<file path="src/rtl/dma_pkg.sv">
// Shared types for the block-copy DMA initiator.
package dma_pkg;

    typedef enum logic [1:0] {
        IDLE,
        RD,
        RW,
        WR
    } dma_state_e;

endpackage

</file>
<file path="src/rtl/mem_copy_dma.sv">
// Word block-copy engine: reads word k while writing word k-1, one word per cycle after fill.
// Overlapping ranges behave like a forward loop because memory forwards wdata on raddr==waddr.
module mem_copy_dma
    import dma_pkg::*;
#(
    parameter int unsigned NUMWORDS  = 4096,
    parameter int unsigned DATAWIDTH = 32,
    localparam int unsigned AW       = $clog2(NUMWORDS)
) (
    input  logic                 clk_i,
    input  logic                 rst_ni,
    input  logic                 start_i,
    input  logic [AW-1:0]        src_i,
    input  logic [AW-1:0]        dst_i,
    input  logic [AW:0]          len_i,
    output logic                 busy_o,
    output logic                 done_o,
    output logic                 re_o,
    output logic [AW-1:0]        raddr_o,
    input  logic [DATAWIDTH-1:0] rdata_i,
    output logic                 we_o,
    output logic [AW-1:0]        waddr_o,
    output logic [DATAWIDTH-1:0] wdata_o
);

    localparam logic [AW:0] LEN_MAX = (AW+1)'(NUMWORDS);
    localparam logic [AW:0] LEN_ONE = (AW+1)'(1);

    dma_state_e           r_state, w_state_d;
    logic [AW-1:0]        r_src, w_src_d;
    logic [AW-1:0]        r_dst, w_dst_d;
    logic [AW:0]          r_rem, w_rem_d;
    logic [DATAWIDTH-1:0] r_data, w_data_d;
    logic                 r_done, w_done_d;
    logic [AW:0]          w_len_sat;

    assign w_len_sat = (len_i > LEN_MAX) ? LEN_MAX : len_i;

    always_comb begin
        w_state_d = r_state;
        w_src_d   = r_src;
        w_dst_d   = r_dst;
        w_rem_d   = r_rem;
        w_data_d  = r_data;
        w_done_d  = 1'b0;
        busy_o    = 1'b0;
        re_o      = 1'b0;
        raddr_o   = '0;
        we_o      = 1'b0;
        waddr_o   = '0;
        wdata_o   = '0;

        unique case (r_state)
            IDLE: begin
                if (start_i) begin
                    if (w_len_sat != '0) begin
                        w_src_d   = src_i;
                        w_dst_d   = dst_i;
                        w_rem_d   = w_len_sat;
                        w_state_d = RD;
                    end else begin
                        w_done_d = 1'b1;
                    end
                end
            end
            RD: begin
                busy_o    = 1'b1;
                re_o      = 1'b1;
                raddr_o   = r_src;
                w_data_d  = rdata_i;
                w_src_d   = r_src + 1'b1;
                w_rem_d   = r_rem - 1'b1;
                w_state_d = (r_rem != LEN_ONE) ? RW : WR;
            end
            RW: begin
                busy_o   = 1'b1;
                re_o     = 1'b1;
                raddr_o  = r_src;
                we_o     = 1'b1;
                waddr_o  = r_dst;
                wdata_o  = r_data;
                w_data_d = rdata_i;
                w_src_d  = r_src + 1'b1;
                w_dst_d  = r_dst + 1'b1;
                w_rem_d  = r_rem - 1'b1;
                // r_rem==1 means the word read now is the last one
                if (r_rem == LEN_ONE) begin
                    w_state_d = WR;
                end
            end
            WR: begin
                busy_o    = 1'b1;
                we_o      = 1'b1;
                waddr_o   = r_dst;
                wdata_o   = r_data;
                w_done_d  = 1'b1;
                w_state_d = IDLE;
            end
            default: begin
                w_state_d = IDLE;
            end
        endcase
    end

    always_ff @(posedge clk_i) begin
        if (!rst_ni) begin
            r_state <= IDLE;
            r_src   <= '0;
            r_dst   <= '0;
            r_rem   <= '0;
            r_data  <= '0;
            r_done  <= 1'b0;
        end else begin
            r_state <= w_state_d;
            r_src   <= w_src_d;
            r_dst   <= w_dst_d;
            r_rem   <= w_rem_d;
            r_data  <= w_data_d;
            r_done  <= w_done_d;
        end
    end

    assign done_o = r_done;

endmodule

</file>
<file path="config.mk">
export PLATFORM = asap7
export DESIGN_NAME = mem_copy_dma
export DESIGN_NICKNAME = d
export VERILOG_FILES = /design/src/rtl/dma_pkg.sv /design/src/rtl/mem_copy_dma.sv
export SDC_FILE = /design/constraint.sdc
export NUM_CORES = 1
export LEC_CHECK = 0
export BUFFER_PORTS_ARGS = -buffer_cell BUFx2_ASAP7_75t_R
export CAP_MARGIN = 15
export CORE_MARGIN = 1.5
export CORE_UTILIZATION = 55
export CORNER = BC
export CTS_BUF_LIST = BUFx2_ASAP7_75t_R BUFx4_ASAP7_75t_R BUFx8_ASAP7_75t_R
export DETAILED_ROUTE_END_ITERATION = 10
export GPL_TIMING_DRIVEN = 0
export PLACE_DENSITY = 0.83
export SYNTH_ARGS = -nofsm -noshare
export SYNTH_HDL_FRONTEND = slang
export SYNTH_SLANG_ARGS = --single-unit
</file>
<file path="constraint.sdc">
# times in ps, capacitances in fF
create_clock -name clk_i -period 220 [get_ports clk_i]
set_input_delay 11 -clock clk_i [delete_from_list [all_inputs] [get_ports clk_i]]
set_output_delay 11 -clock clk_i [all_outputs]
set_load 2 [all_outputs]
</file>
==> out/results.ini, run 1 <==
[status]
status = finished with violations
failed_checks = setup timing

[yosys]
synth.cell_area_um2 = 64.79
yosysUniqueCellTypes = 39
postSynth.asyncResetShare_pct = 0
synth.yosys.seq_area_share_pct = 32.40
synthesis.nets = 574
synth_cells = 502
ys_seq_elements = 72
yosysTopAreaCellShare_pct = 32.40
synth_commonest_cells = 77 x NOR2x1_ASAP7_75t_R, 72 x DFFHQNx1_ASAP7_75t_R, 48 x BUFx2_ASAP7_75t_R
synthDominantAreaCellType = DFFHQNx1_ASAP7_75t_R
synth-warning-count = 1
synth.area.top_cells = DFFHQNx1_ASAP7_75t_R 32%, NOR2x1_ASAP7_75t_R 10%, OA211x2_ASAP7_75t_R 7.9%
synthFlopType = DFFHQNx1_ASAP7_75t_R
post_synth.cell_area_avg_um2 = 0.1291
synth.most_common_cell = NOR2x1_ASAP7_75t_R

[setup_path]
cp_data_arrival_time_ps = 268
end_kind = register
capture_point_of_the_worst_reg_to_reg_path = r_dst[6]$_SDFFE_PN0P_
critical_path.startpoint_type = register
worstPathRequired_ps = 267
r2r-start = r_state[1]$_SDFFE_PN0P_
critical_path.endpoint = r_dst[6]$_SDFFE_PN0P_
rr_worst_depth = 6
path_max_fanout = 10
worst-setup-path-type = reg -> reg
timing.critical_path.slowest_cell_delay_ps = 53
cp_cell_sequence = AND2x4, INVx3, OR5x1, BUFx3, OA211x2, OA221x2
crit_start = r_state[1]$_SDFFE_PN0P_
crit_path_top_delay_cell = DFFHQNx2_ASAP7_75t_R
reg2reg_slack_ps = -1

[routing]
route.vias.total = 6141
drt-vias-per-instance = 7.435
drcViolationCount = 0
drtPass1Iterations = 4
postRouteWirelength_mm = 1.852
drt_first_iter_violations = 109
drtAntennaViolNets = 0
route.detailed.wl_per_inst_um = 2.242

[die]
num_io_pins = 132
rows = 39
die_h_um = 13.85
floorplan.die_area_um2 = 191.9
core_region_area_um2 = 113.7
starting_density_pct = 56.97
die_width_um = 13.85

[final_layout]
number_of_diodes = 0
stdcell_count = 826
area.growth.synth_to_final_pct = 32.09
nFillCells = 542
share_of_cells_above_drive_strength_1_pct = 52.41
design.final.nets = 815

[power_and_ir_drop]
share_seq_of_total_power_pct = 41.8
finalPower_mw = 1.628
power_density_nw_per_um2 = 19020
switching_share_pct = 36.13
clock_power_share_pct = 19.1
static-leakage-power_nw = 49.12
comb_power_share_pct = 39.1
netSwitchingPower_uw = 588.3
total_internal_power_mw = 1.040
worst_ir_drop_vdd_mv = 9.857

[global_route]
first_global_vias = 5706
grt_first_pass_wirelength_mm = 2.888
globalRoute.totalOverflow = 0
grt_start_max_net_pins = 20
grt_util_all_layers_pct = 11.38

[cts]
root_buffer = BUFx4_ASAP7_75t_R
cts-htree-levels = 3
cts-buffers-inserted = 9
clock_sink_count = 72
tritoncts = built
clk_latency_ps = 47
clkTransAtPathRegs_ps = 18
cts.path.max_buffers = 2

[placed_design]
globalplace.congestion = 0.5804
dp_slack_ps = -5.302
numPortBuffers = 131
post-place-cells = 711
post-dp-hpwl_mm = 1.295

[timing]
final_hold_viol_count = 0
timing_worst_slew_pin_value_ps = 52.53
fmax_mhz = 4521
rsz0062_at_grt = yes
final-setup-viol-count = 5
setup_tns_ps = -4.409
fin_ws_ps = -1.199
final_period_minus_worst_setup_slack_ps = 221.2
worst_slew_margin_rel_pct = 83.58
finalMaxSlewViolations = 0
fin_worst_hold_slack_ps = 0.9203
final_critical_path_share_of_the_clock_period_pct = 100.5
fin_worst_skew_ps = 2.912

[min_path]
hp-class = in -> reg

[run]
maxCapViolations = 0

[worst max-delay path, delay by kind of cell, from the launching register on]
kind            cells  cell delay [ps]
compound gates      2               58
flops               1               53
buf+inv             2               39
simple gates        2               65
[sequential cells by signal, indices dropped and copies added (netlist names)]
name	count
r_state	2
done_o	1
r_rem	13
r_dst	12
r_src	12
r_data	32
[how the worst min path moves through the flow]
stage	start	endpoint	slack (ps)	cells past startpoint
2_1_floorplan	dst_i[1]	r_dst[1]$_SDFFE_PN0P_	19	2
5_1_grt	len_i[4]	r_rem[4]$_SDFFE_PN0P_	0.2	3
3_5_place_dp	dst_i[1]	r_dst[1]$_SDFFE_PN0P_	32	3
6_report	len_i[4]	r_rem[4]$_SDFFE_PN0P_	0.9	3
3_3_place_gp	dst_i[1]	r_dst[1]$_SDFFE_PN0P_	32	3
4_1_cts	dst_i[0]	r_dst[0]$_SDFFE_PN0P_	0.5	3
[logic make-up (layout without fill, tap and decap cells)]
family / count (synthesis) / after routing / synth area share [%]
DFF: 72 / 72 / 32.40
buffers and inverters: 89 / 335 / 8.506
and+or+nand+nor: 198 / 198 / 28.96
AOI/OAI and AO/OA: 141 / 141 / 29.64
xor gates and xnor gates: 2 / 2 / 0.4950
[power by group through the flow]
stage,clock [mW],combinational (mW),sequential [mW]
floorplan,0,0.478,0.689
global placement,0,0.578,0.695
detailed placement,0,0.585,0.697
CTS,0.309,0.628,0.679
global route,0.327,0.659,0.684
finish,0.311,0.637,0.680
[repair_timing]
item / 4_1_cts / 5_1_grt
hold buffers: 98 / 2
setup buffers: 0 / 0
hold endpoints to repair: 62 / 2
setup endpoints to repair: 54 / 58
pin swaps: 0 / 1
resized for setup: 9 / 5
[stage by stage]
step,cell area (um^2),util [%]
final,85.58,75.26
after floorplan,64.79,-
after global placement,76.62,67.37
after detailed placement,76.62,67.37
after CTS,85.29,75.00
after global routing,85.58,75.26
[layout by cell type (no fill, tap or decap), types with 2 or more instances in the layout]
cell,netlist,final
BUFx2_ASAP7_75t_R,48,273
NOR2x1_ASAP7_75t_R,77,77
DFFHQNx1_ASAP7_75t_R,72,71
OA211x2_ASAP7_75t_R,44,44
NAND2x1_ASAP7_75t_R,41,41
INVx1_ASAP7_75t_R,37,37
AO32x1_ASAP7_75t_R,25,25
OA221x2_ASAP7_75t_R,17,17
AND3x1_ASAP7_75t_R,13,13
AO21x1_ASAP7_75t_R,12,12
AND4x1_ASAP7_75t_R,11,11
AND2x2_ASAP7_75t_R,10,10
OR3x1_ASAP7_75t_R,10,10
OR4x1_ASAP7_75t_R,9,9
AO221x1_ASAP7_75t_R,9,9
BUFx4_ASAP7_75t_R,0,9
OA21x2_ASAP7_75t_R,8,8
NAND3x1_ASAP7_75t_R,7,7
OR2x2_ASAP7_75t_R,6,6
OR5x1_ASAP7_75t_R,5,5
AOI21x1_ASAP7_75t_R,5,5
BUFx3_ASAP7_75t_R,2,4
BUFx4f_ASAP7_75t_R,0,4
NOR3x1_ASAP7_75t_R,4,4
OAI21x1_ASAP7_75t_R,4,4
AOI221x1_ASAP7_75t_R,4,4
AND5x1_ASAP7_75t_R,3,3
AOI211x1_ASAP7_75t_R,3,3
AOI22x1_ASAP7_75t_R,3,3
INVx4_ASAP7_75t_R,0,3
BUFx6f_ASAP7_75t_R,1,2
INVx3_ASAP7_75t_R,1,2
AO22x1_ASAP7_75t_R,2,2
[per-layer routing]
metal	part of all wire, %	wire (um)	GRT usage, %
M7	0	0	0
M6	0	0	0
M5	4.1	76	2.984
M4	15	270	3.638
M3	47	879	22.72
M2	34	626	26.01
[area by class of cell]
| class | count | area [um^2] | area share [%] |
|---|---|---|---|
| Buffer | 50 | 4.024 | 4.702 |
| Inverter | 38 | 1.691 | 1.976 |
| Timing Repair Buffer | 231 | 16.84 | 19.68 |
| Multi-Input combinational cell | 341 | 38.29 | 44.74 |
| Tap cell | 78 | 2.274 | 2.658 |
| Sequential cell | 72 | 21.01 | 24.55 |
| Clock buffer | 11 | 1.064 | 1.244 |
| Clock inverter | 5 | 0.3937 | 0.4600 |
Note: power is estimated with default switching activity, not from simulation.
==> run 2, diff against run 1 <==
--- a/config.mk
+++ b/config.mk
@@ -13,7 +13,7 @@
 export CTS_BUF_LIST = BUFx2_ASAP7_75t_R BUFx4_ASAP7_75t_R BUFx8_ASAP7_75t_R
 export DETAILED_ROUTE_END_ITERATION = 10
 export GPL_TIMING_DRIVEN = 0
-export PLACE_DENSITY = 0.83
+export PLACE_DENSITY_LB_ADDON = 0.12
 export SYNTH_ARGS = -nofsm -noshare
 export SYNTH_HDL_FRONTEND = slang
 export SYNTH_SLANG_ARGS = --single-unit
==> out/results.ini, run 2 (synthesized netlist as in run 1, its figures left out) <==
[routing]
drcViolationCount = 0  ; unchanged
route.detailed.wl_per_inst_um = 2.284  ; +1.9%
drtPass1Iterations = 4  ; unchanged
drt_first_iter_violations = 178  ; +63%
drtAntennaViolNets = 0  ; unchanged
drt-vias-per-instance = 7.457  ; +0.30%
route.vias.total = 6197  ; +0.91%
postRouteWirelength_mm = 1.898  ; +2.5%

[timing]
final_period_minus_worst_setup_slack_ps = 218.5  ; -2.704 ps
worst_slew_margin_rel_pct = 84.50  ; +0.91 points
final-setup-viol-count = 0  ; -5
fmax_mhz = 4577  ; +1.2%
final_hold_viol_count = 0  ; unchanged
fin_ws_ps = 1.506  ; +2.704 ps
fin_worst_skew_ps = 2.857  ; -0.05564 ps
fin_worst_hold_slack_ps = 2.215  ; +1.295 ps
final_critical_path_share_of_the_clock_period_pct = 99.32  ; -1.2 points
timing_worst_slew_pin_value_ps = 49.61  ; -2.920 ps
setup_tns_ps = 0  ; +4.409 ps
rsz0062_at_grt = no
finalMaxSlewViolations = 0  ; unchanged

[final_layout]
design.final.nets = 820  ; +0.61%
register_area_um2 = 21.01  ; unchanged
reg.largest.list = r_data x32, r_rem x13
number_of_diodes = 0  ; unchanged
largest_reg_flops = 32  ; unchanged
area_taken_by_multi_input_logic_gates_um2 = 38.29  ; unchanged
register_with_the_highest_flop_count = r_data
final_common_cell = BUFx2_ASAP7_75t_R
final_cell_area_um2 = 86.08  ; +0.58%
area.growth.synth_to_final_pct = 32.85
nFillCells = 551  ; +1.7%
final_cell_mix = 273 x BUFx2_ASAP7_75t_R, 77 x NOR2x1_ASAP7_75t_R, 71 x DFFHQNx1_ASAP7_75t_R
share_of_cells_above_drive_strength_1_pct = 52.72  ; +0.32 points
utilization_pct = 75.69  ; +0.44 points
stdcell_count = 831  ; +0.61%

[cts]
root_buffer = BUFx4_ASAP7_75t_R
cts.path.max_buffers = 2  ; unchanged
cts-buffers-inserted = 9  ; unchanged
clkTransAtPathRegs_ps = 20  ; +2 ps
clk_latency_ps = 49  ; about the same
cts-htree-levels = 3  ; unchanged
tritoncts = built
clock_sink_count = 72  ; unchanged

[power_and_ir_drop]
static-leakage-power_nw = 49.65  ; +1.1%
share_seq_of_total_power_pct = 41.4  ; -0.4 points
power_density_nw_per_um2 = 19040  ; +0.11%
finalPower_mw = 1.639  ; +0.69%
netSwitchingPower_uw = 602.3  ; +2.4%
total_internal_power_mw = 1.037  ; -0.27%
comb_power_share_pct = 39.2  ; about the same
switching_share_pct = 36.74  ; +0.61 points
clock_power_share_pct = 19.4  ; +0.3 points
worst_ir_drop_vdd_mv = 11.11  ; +13%

[die]
die_h_um = 13.85  ; unchanged
starting_density_pct = 56.97  ; unchanged
num_io_pins = 132  ; unchanged
floorplan.die_area_um2 = 191.9  ; unchanged
core_region_area_um2 = 113.7  ; unchanged
die_width_um = 13.85  ; unchanged
rows = 39  ; unchanged

[global_route]
grt_util_all_layers_pct = 11.79  ; +0.41 points
grt_first_pass_wirelength_mm = 2.960  ; +2.5%
globalRoute.totalOverflow = 0  ; unchanged
first_global_vias = 5863  ; +2.8%
grt_start_max_net_pins = 20  ; unchanged

[setup_path]
path_max_fanout = 10  ; unchanged
critical_path.startpoint_type = register
worstPathRequired_ps = 268  ; about the same
cp_data_arrival_time_ps = 266  ; -2 ps
worst-setup-path-type = reg -> reg
end_kind = register
reg2reg_slack_ps = 2  ; +3 ps

[placed_design]
post-dp-hpwl_mm = 1.313  ; +1.3%
post-place-cells = 711  ; unchanged
globalplace.congestion = 0.5745  ; -1.0%
dp_slack_ps = -3.250  ; +2.052 ps
numPortBuffers = 131  ; unchanged
dpl_cell_area_um2 = 76.62  ; unchanged

[min_path]
hp-class = in -> reg

[run]
maxCapViolations = 0  ; unchanged

[status]
status = finished, final reports clean

run 2: changes by cell type in the layout (fill, tap and decap cells not counted), sizes merged:
cell and change:
INV +2, BUF +3
run 2: power by group through the flow:
stage               registers [mW]  clock network [mW]  logic (mW)
floorplan                    0.689                   0       0.478
global placement             0.695                   0       0.578
detailed placement           0.697                   0       0.585
CTS                          0.678               0.318       0.631
global route                 0.684               0.335       0.665
finish                       0.679               0.318       0.642
run 2: area by class of cell:
| cell class | instances | share of cell area (%) |
|---|---|---|
| Clock inverter | 7 | 0.6606 |
| Multi-Input combinational cell | 341 | 44.48 |
| Tap cell | 78 | 2.642 |
| Clock buffer | 9 | 1.067 |
| Inverter | 38 | 1.965 |
| Timing Repair Buffer | 236 | 20.00 |
| Sequential cell | 72 | 24.41 |
| Buffer | 50 | 4.776 |
run 2: timing repair:
| action | CTS | global route |
|---|---|---|
| hold buffers | 103 | 1 |
| resized for setup | 10 | 8 |
| setup endpoints to repair | 58 | 51 |
| setup buffers | 1 | 0 |
| endpoints found under the hold margin | 65 | 1 |
| pin swaps | 0 | 1 |
run 2: metal layers:
layer,wire length [um],track usage [%]
M7,0,0
M5,112,5.279
M2,642,25.79
M6,0,0
M4,235,3.008
M3,906,23.47
run 2: worst max-delay path, stage by stage (launching register included):
cell	delay [ps]
DFFHQNx1_ASAP7_75t_R	41
BUFx6f_ASAP7_75t_R	17
AND2x4_ASAP7_75t_R	19
INVx3_ASAP7_75t_R	11
OR5x1_ASAP7_75t_R	42
BUFx3_ASAP7_75t_R	26
OA211x2_ASAP7_75t_R	31
OA221x2_ASAP7_75t_R	27
run 2: final timing paths:
| check | startpoint | depth (start not counted) | end |
|---|---|---|---|
| min | len_i[8] | 4 | r_rem[8]$_SDFFE_PN0P_ |
| max | r_state[0]$_SDFFE_PN0P_ | 7 | r_dst[4]$_SDFFE_PN0P_ |
| max reg2reg | r_state[0]$_SDFFE_PN0P_ | 7 | r_dst[4]$_SDFFE_PN0P_ |
| min reg2reg | r_dst[10]$_SDFFE_PN0P_ | 1 | r_dst[10]$_SDFFE_PN0P_ |
==> run 3, diff against run 2 <==
--- a/config.mk
+++ b/config.mk
@@ -8,7 +8,7 @@
 export BUFFER_PORTS_ARGS = -buffer_cell BUFx2_ASAP7_75t_R
 export CAP_MARGIN = 15
 export CORE_MARGIN = 1.5
-export CORE_UTILIZATION = 55
+export CORE_UTILIZATION = 45
 export CORNER = BC
 export CTS_BUF_LIST = BUFx2_ASAP7_75t_R BUFx4_ASAP7_75t_R BUFx8_ASAP7_75t_R
 export DETAILED_ROUTE_END_ITERATION = 10
==> out/results.ini, run 3 (synthesized netlist as in run 1, its figures left out) <==
[cts]
clk_latency_ps = 48  ; about the same
cts.path.max_buffers = 2  ; unchanged
cts-buffers-inserted = 9  ; unchanged
root_buffer = BUFx4_ASAP7_75t_R
clock_sink_count = 72  ; unchanged
tritoncts = built
clkTransAtPathRegs_ps = 19  ; about the same
cts-htree-levels = 3  ; unchanged

[setup_path]
r2r-start = r_state[1]$_SDFFE_PN0P_
cp_data_arrival_time_ps = 262  ; -5 ps
end_kind = register
capture_point_of_the_worst_reg_to_reg_path = r_dst[4]$_SDFFE_PN0P_
worstPathRequired_ps = 267  ; about the same
crit_start = r_state[1]$_SDFFE_PN0P_
critical_path.startpoint_type = register
worst-setup-path-type = reg -> reg
reg2reg_slack_ps = 5  ; +4 ps
path_max_fanout = 10  ; unchanged
rr_worst_depth = 6  ; -1

[routing]
drtPass1Iterations = 4  ; unchanged
wl_m4_um = 173  ; -26%
drcViolationCount = 0  ; unchanged
drt_first_iter_violations = 145  ; -19%
m2Wirelength_um = 710  ; +11%
postRouteWirelength_mm = 1.863  ; -1.8%
detailed_routed_wire_length_on_m3_um = 879  ; -3.0%
drtAntennaViolNets = 0  ; unchanged
route.vias.total = 6097  ; -1.6%
route.detailed.wl_per_inst_um = 2.223  ; -2.7%
drt-vias-per-instance = 7.276  ; -2.4%

[die]
die_width_um = 15.00  ; +8.3%
die_h_um = 15.00  ; +8.3%
num_io_pins = 132  ; unchanged
starting_density_pct = 46.76  ; -10 points
floorplan.die_area_um2 = 225.0  ; +17%
core_region_area_um2 = 138.6  ; +22%
rows = 43  ; +10%

[global_route]
grt_first_pass_wirelength_mm = 2.916  ; -1.5%
grt_util_all_layers_pct = 9.964  ; -1.8 points
globalRoute.totalOverflow = 0  ; unchanged
first_global_vias = 5769  ; -1.6%
grt_start_max_net_pins = 20  ; unchanged

[placed_design]
numPortBuffers = 131  ; unchanged
post-place-cells = 719  ; +1.1%
dp_slack_ps = -1.918  ; +1.332 ps
globalplace.congestion = 0.5682  ; -1.1%
dpl_cell_area_um2 = 76.85  ; +0.30%
post-dp-hpwl_mm = 1.359  ; +3.5%

[timing]
fin_worst_skew_ps = 2.865  ; +0.007950 ps
fmax_mhz = 4662  ; +1.9%
finalMaxSlewViolations = 0  ; unchanged
setup_tns_ps = 0  ; unchanged
fin_ws_ps = 5.489  ; +3.983 ps
final-setup-viol-count = 0  ; unchanged
final_critical_path_share_of_the_clock_period_pct = 97.51  ; -1.8 points
final_hold_viol_count = 0  ; unchanged
fin_worst_hold_slack_ps = 2.955  ; +0.7401 ps
timing_worst_slew_pin_value_ps = 51.46  ; +1.847 ps
rsz0062_at_grt = yes
final_period_minus_worst_setup_slack_ps = 214.5  ; -3.983 ps
worst_slew_margin_rel_pct = 83.92  ; -0.58 points

[min_path]
hold_depth = 4  ; unchanged
hp-start = len_i[8]
hp-class = in -> reg
whs_endpoint = r_rem[8]$_SDFFE_PN0P_

[final_layout]
area.growth.synth_to_final_pct = 33.14
final_common_cell = BUFx2_ASAP7_75t_R
largest_reg_flops = 32  ; unchanged
number_of_diodes = 0  ; unchanged
nFillCells = 770  ; +40%
stdcell_count = 838  ; +0.84%
register_with_the_highest_flop_count = r_data
final_cell_area_um2 = 86.27  ; +0.22%
utilization_pct = 62.26  ; -13 points
design.final.nets = 819  ; -0.12%
final_cell_mix = 275 x BUFx2_ASAP7_75t_R, 77 x NOR2x1_ASAP7_75t_R, 71 x DFFHQNx1_ASAP7_75t_R
reg.largest.list = r_data x32, r_rem x13
share_of_cells_above_drive_strength_1_pct = 52.66  ; -0.063 points

[power_and_ir_drop]
netSwitchingPower_uw = 598.1  ; -0.71%
total_internal_power_mw = 1.055  ; +1.7%
power_density_nw_per_um2 = 19160  ; +0.62%
static-leakage-power_nw = 49.46  ; -0.38%
finalPower_mw = 1.653  ; +0.84%
clock_power_share_pct = 20.3  ; +0.9 points
worst_ir_drop_vdd_mv = 7.136  ; -36%
share_seq_of_total_power_pct = 41.1  ; -0.3 points
comb_power_share_pct = 38.6  ; -0.6 points
switching_share_pct = 36.18  ; -0.56 points

[run]
maxCapViolations = 0  ; unchanged

[status]
status = finished, final reports clean

-- run 3: cell count changes in the layout (fill, tap and decap cells not counted), sizes merged --
cell,before,now
INV,45,44
-- run 3: repair_timing --
action	4_1_cts	5_1_grt
endpoints found under the hold margin	66	1
pin swaps	0	1
resized for setup	11	3
endpoints found under the setup margin	50	49
hold buffers	103	1
setup buffers	0	0
-- run 3: worst max path at each step --
stage / slack, ps / cells past startpoint / endpoint
3_3_place_gp: -0.6 / 6 / r_dst[8]$_SDFFE_PN0P_
2_1_floorplan: 17 / 6 / r_dst[6]$_SDFFE_PN0P_
6_report: 5 / 6 / r_dst[4]$_SDFFE_PN0P_
5_1_grt: -3 / 5 / waddr_o[3]
4_1_cts: 3 / 5 / waddr_o[3]
3_5_place_dp: -2 / 6 / r_dst[4]$_SDFFE_PN0P_
-- run 3: worst max-delay path, cell delays in order, from the launching register on --
cell	delay (ps)
DFFHQNx2_ASAP7_75t_R	53
AND2x4_ASAP7_75t_R	24
INVx3_ASAP7_75t_R	12
OR5x1_ASAP7_75t_R	39
BUFx3_ASAP7_75t_R	25
OA211x2_ASAP7_75t_R	31
OA221x2_ASAP7_75t_R	27
-- run 3: layer usage --
metal | part of all wire (%) | global-route usage, % | vias to the layer above
M1 | - | - | 2318
M2 | 38 | 21.86 | 3210
M3 | 47 | 19.99 | 468
M4 | 9.3 | 2.558 | 101
M5 | 5.3 | 4.003 | 0
M6 | 0 | 0 | 0
M7 | 0 | 0 | -
-- run 3: power by group through the flow --
stage	Sequential (mW)	Combinational (mW)	Clock, mW
2_1_floorplan	0.689	0.478	0
3_3_place_gp	0.696	0.583	0
3_5_place_dp	0.697	0.588	0
4_1_cts	0.678	0.633	0.342
5_1_grt	0.683	0.664	0.353
6_report	0.679	0.638	0.336
-- run 3: final cells by class --
type                            count  area (um^2)  share of cell area (%)
Buffer                             50        4.024                   4.665
Clock buffer                       10        1.094                   1.268
Clock inverter                      6       0.5249                  0.6084
Inverter                           38        1.691                   1.960
Multi-Input combinational cell    341        38.29                   44.38
Sequential cell                    72        21.01                   24.35
Tap cell                           86        2.508                   2.907
Timing Repair Buffer              235        17.13                   19.86
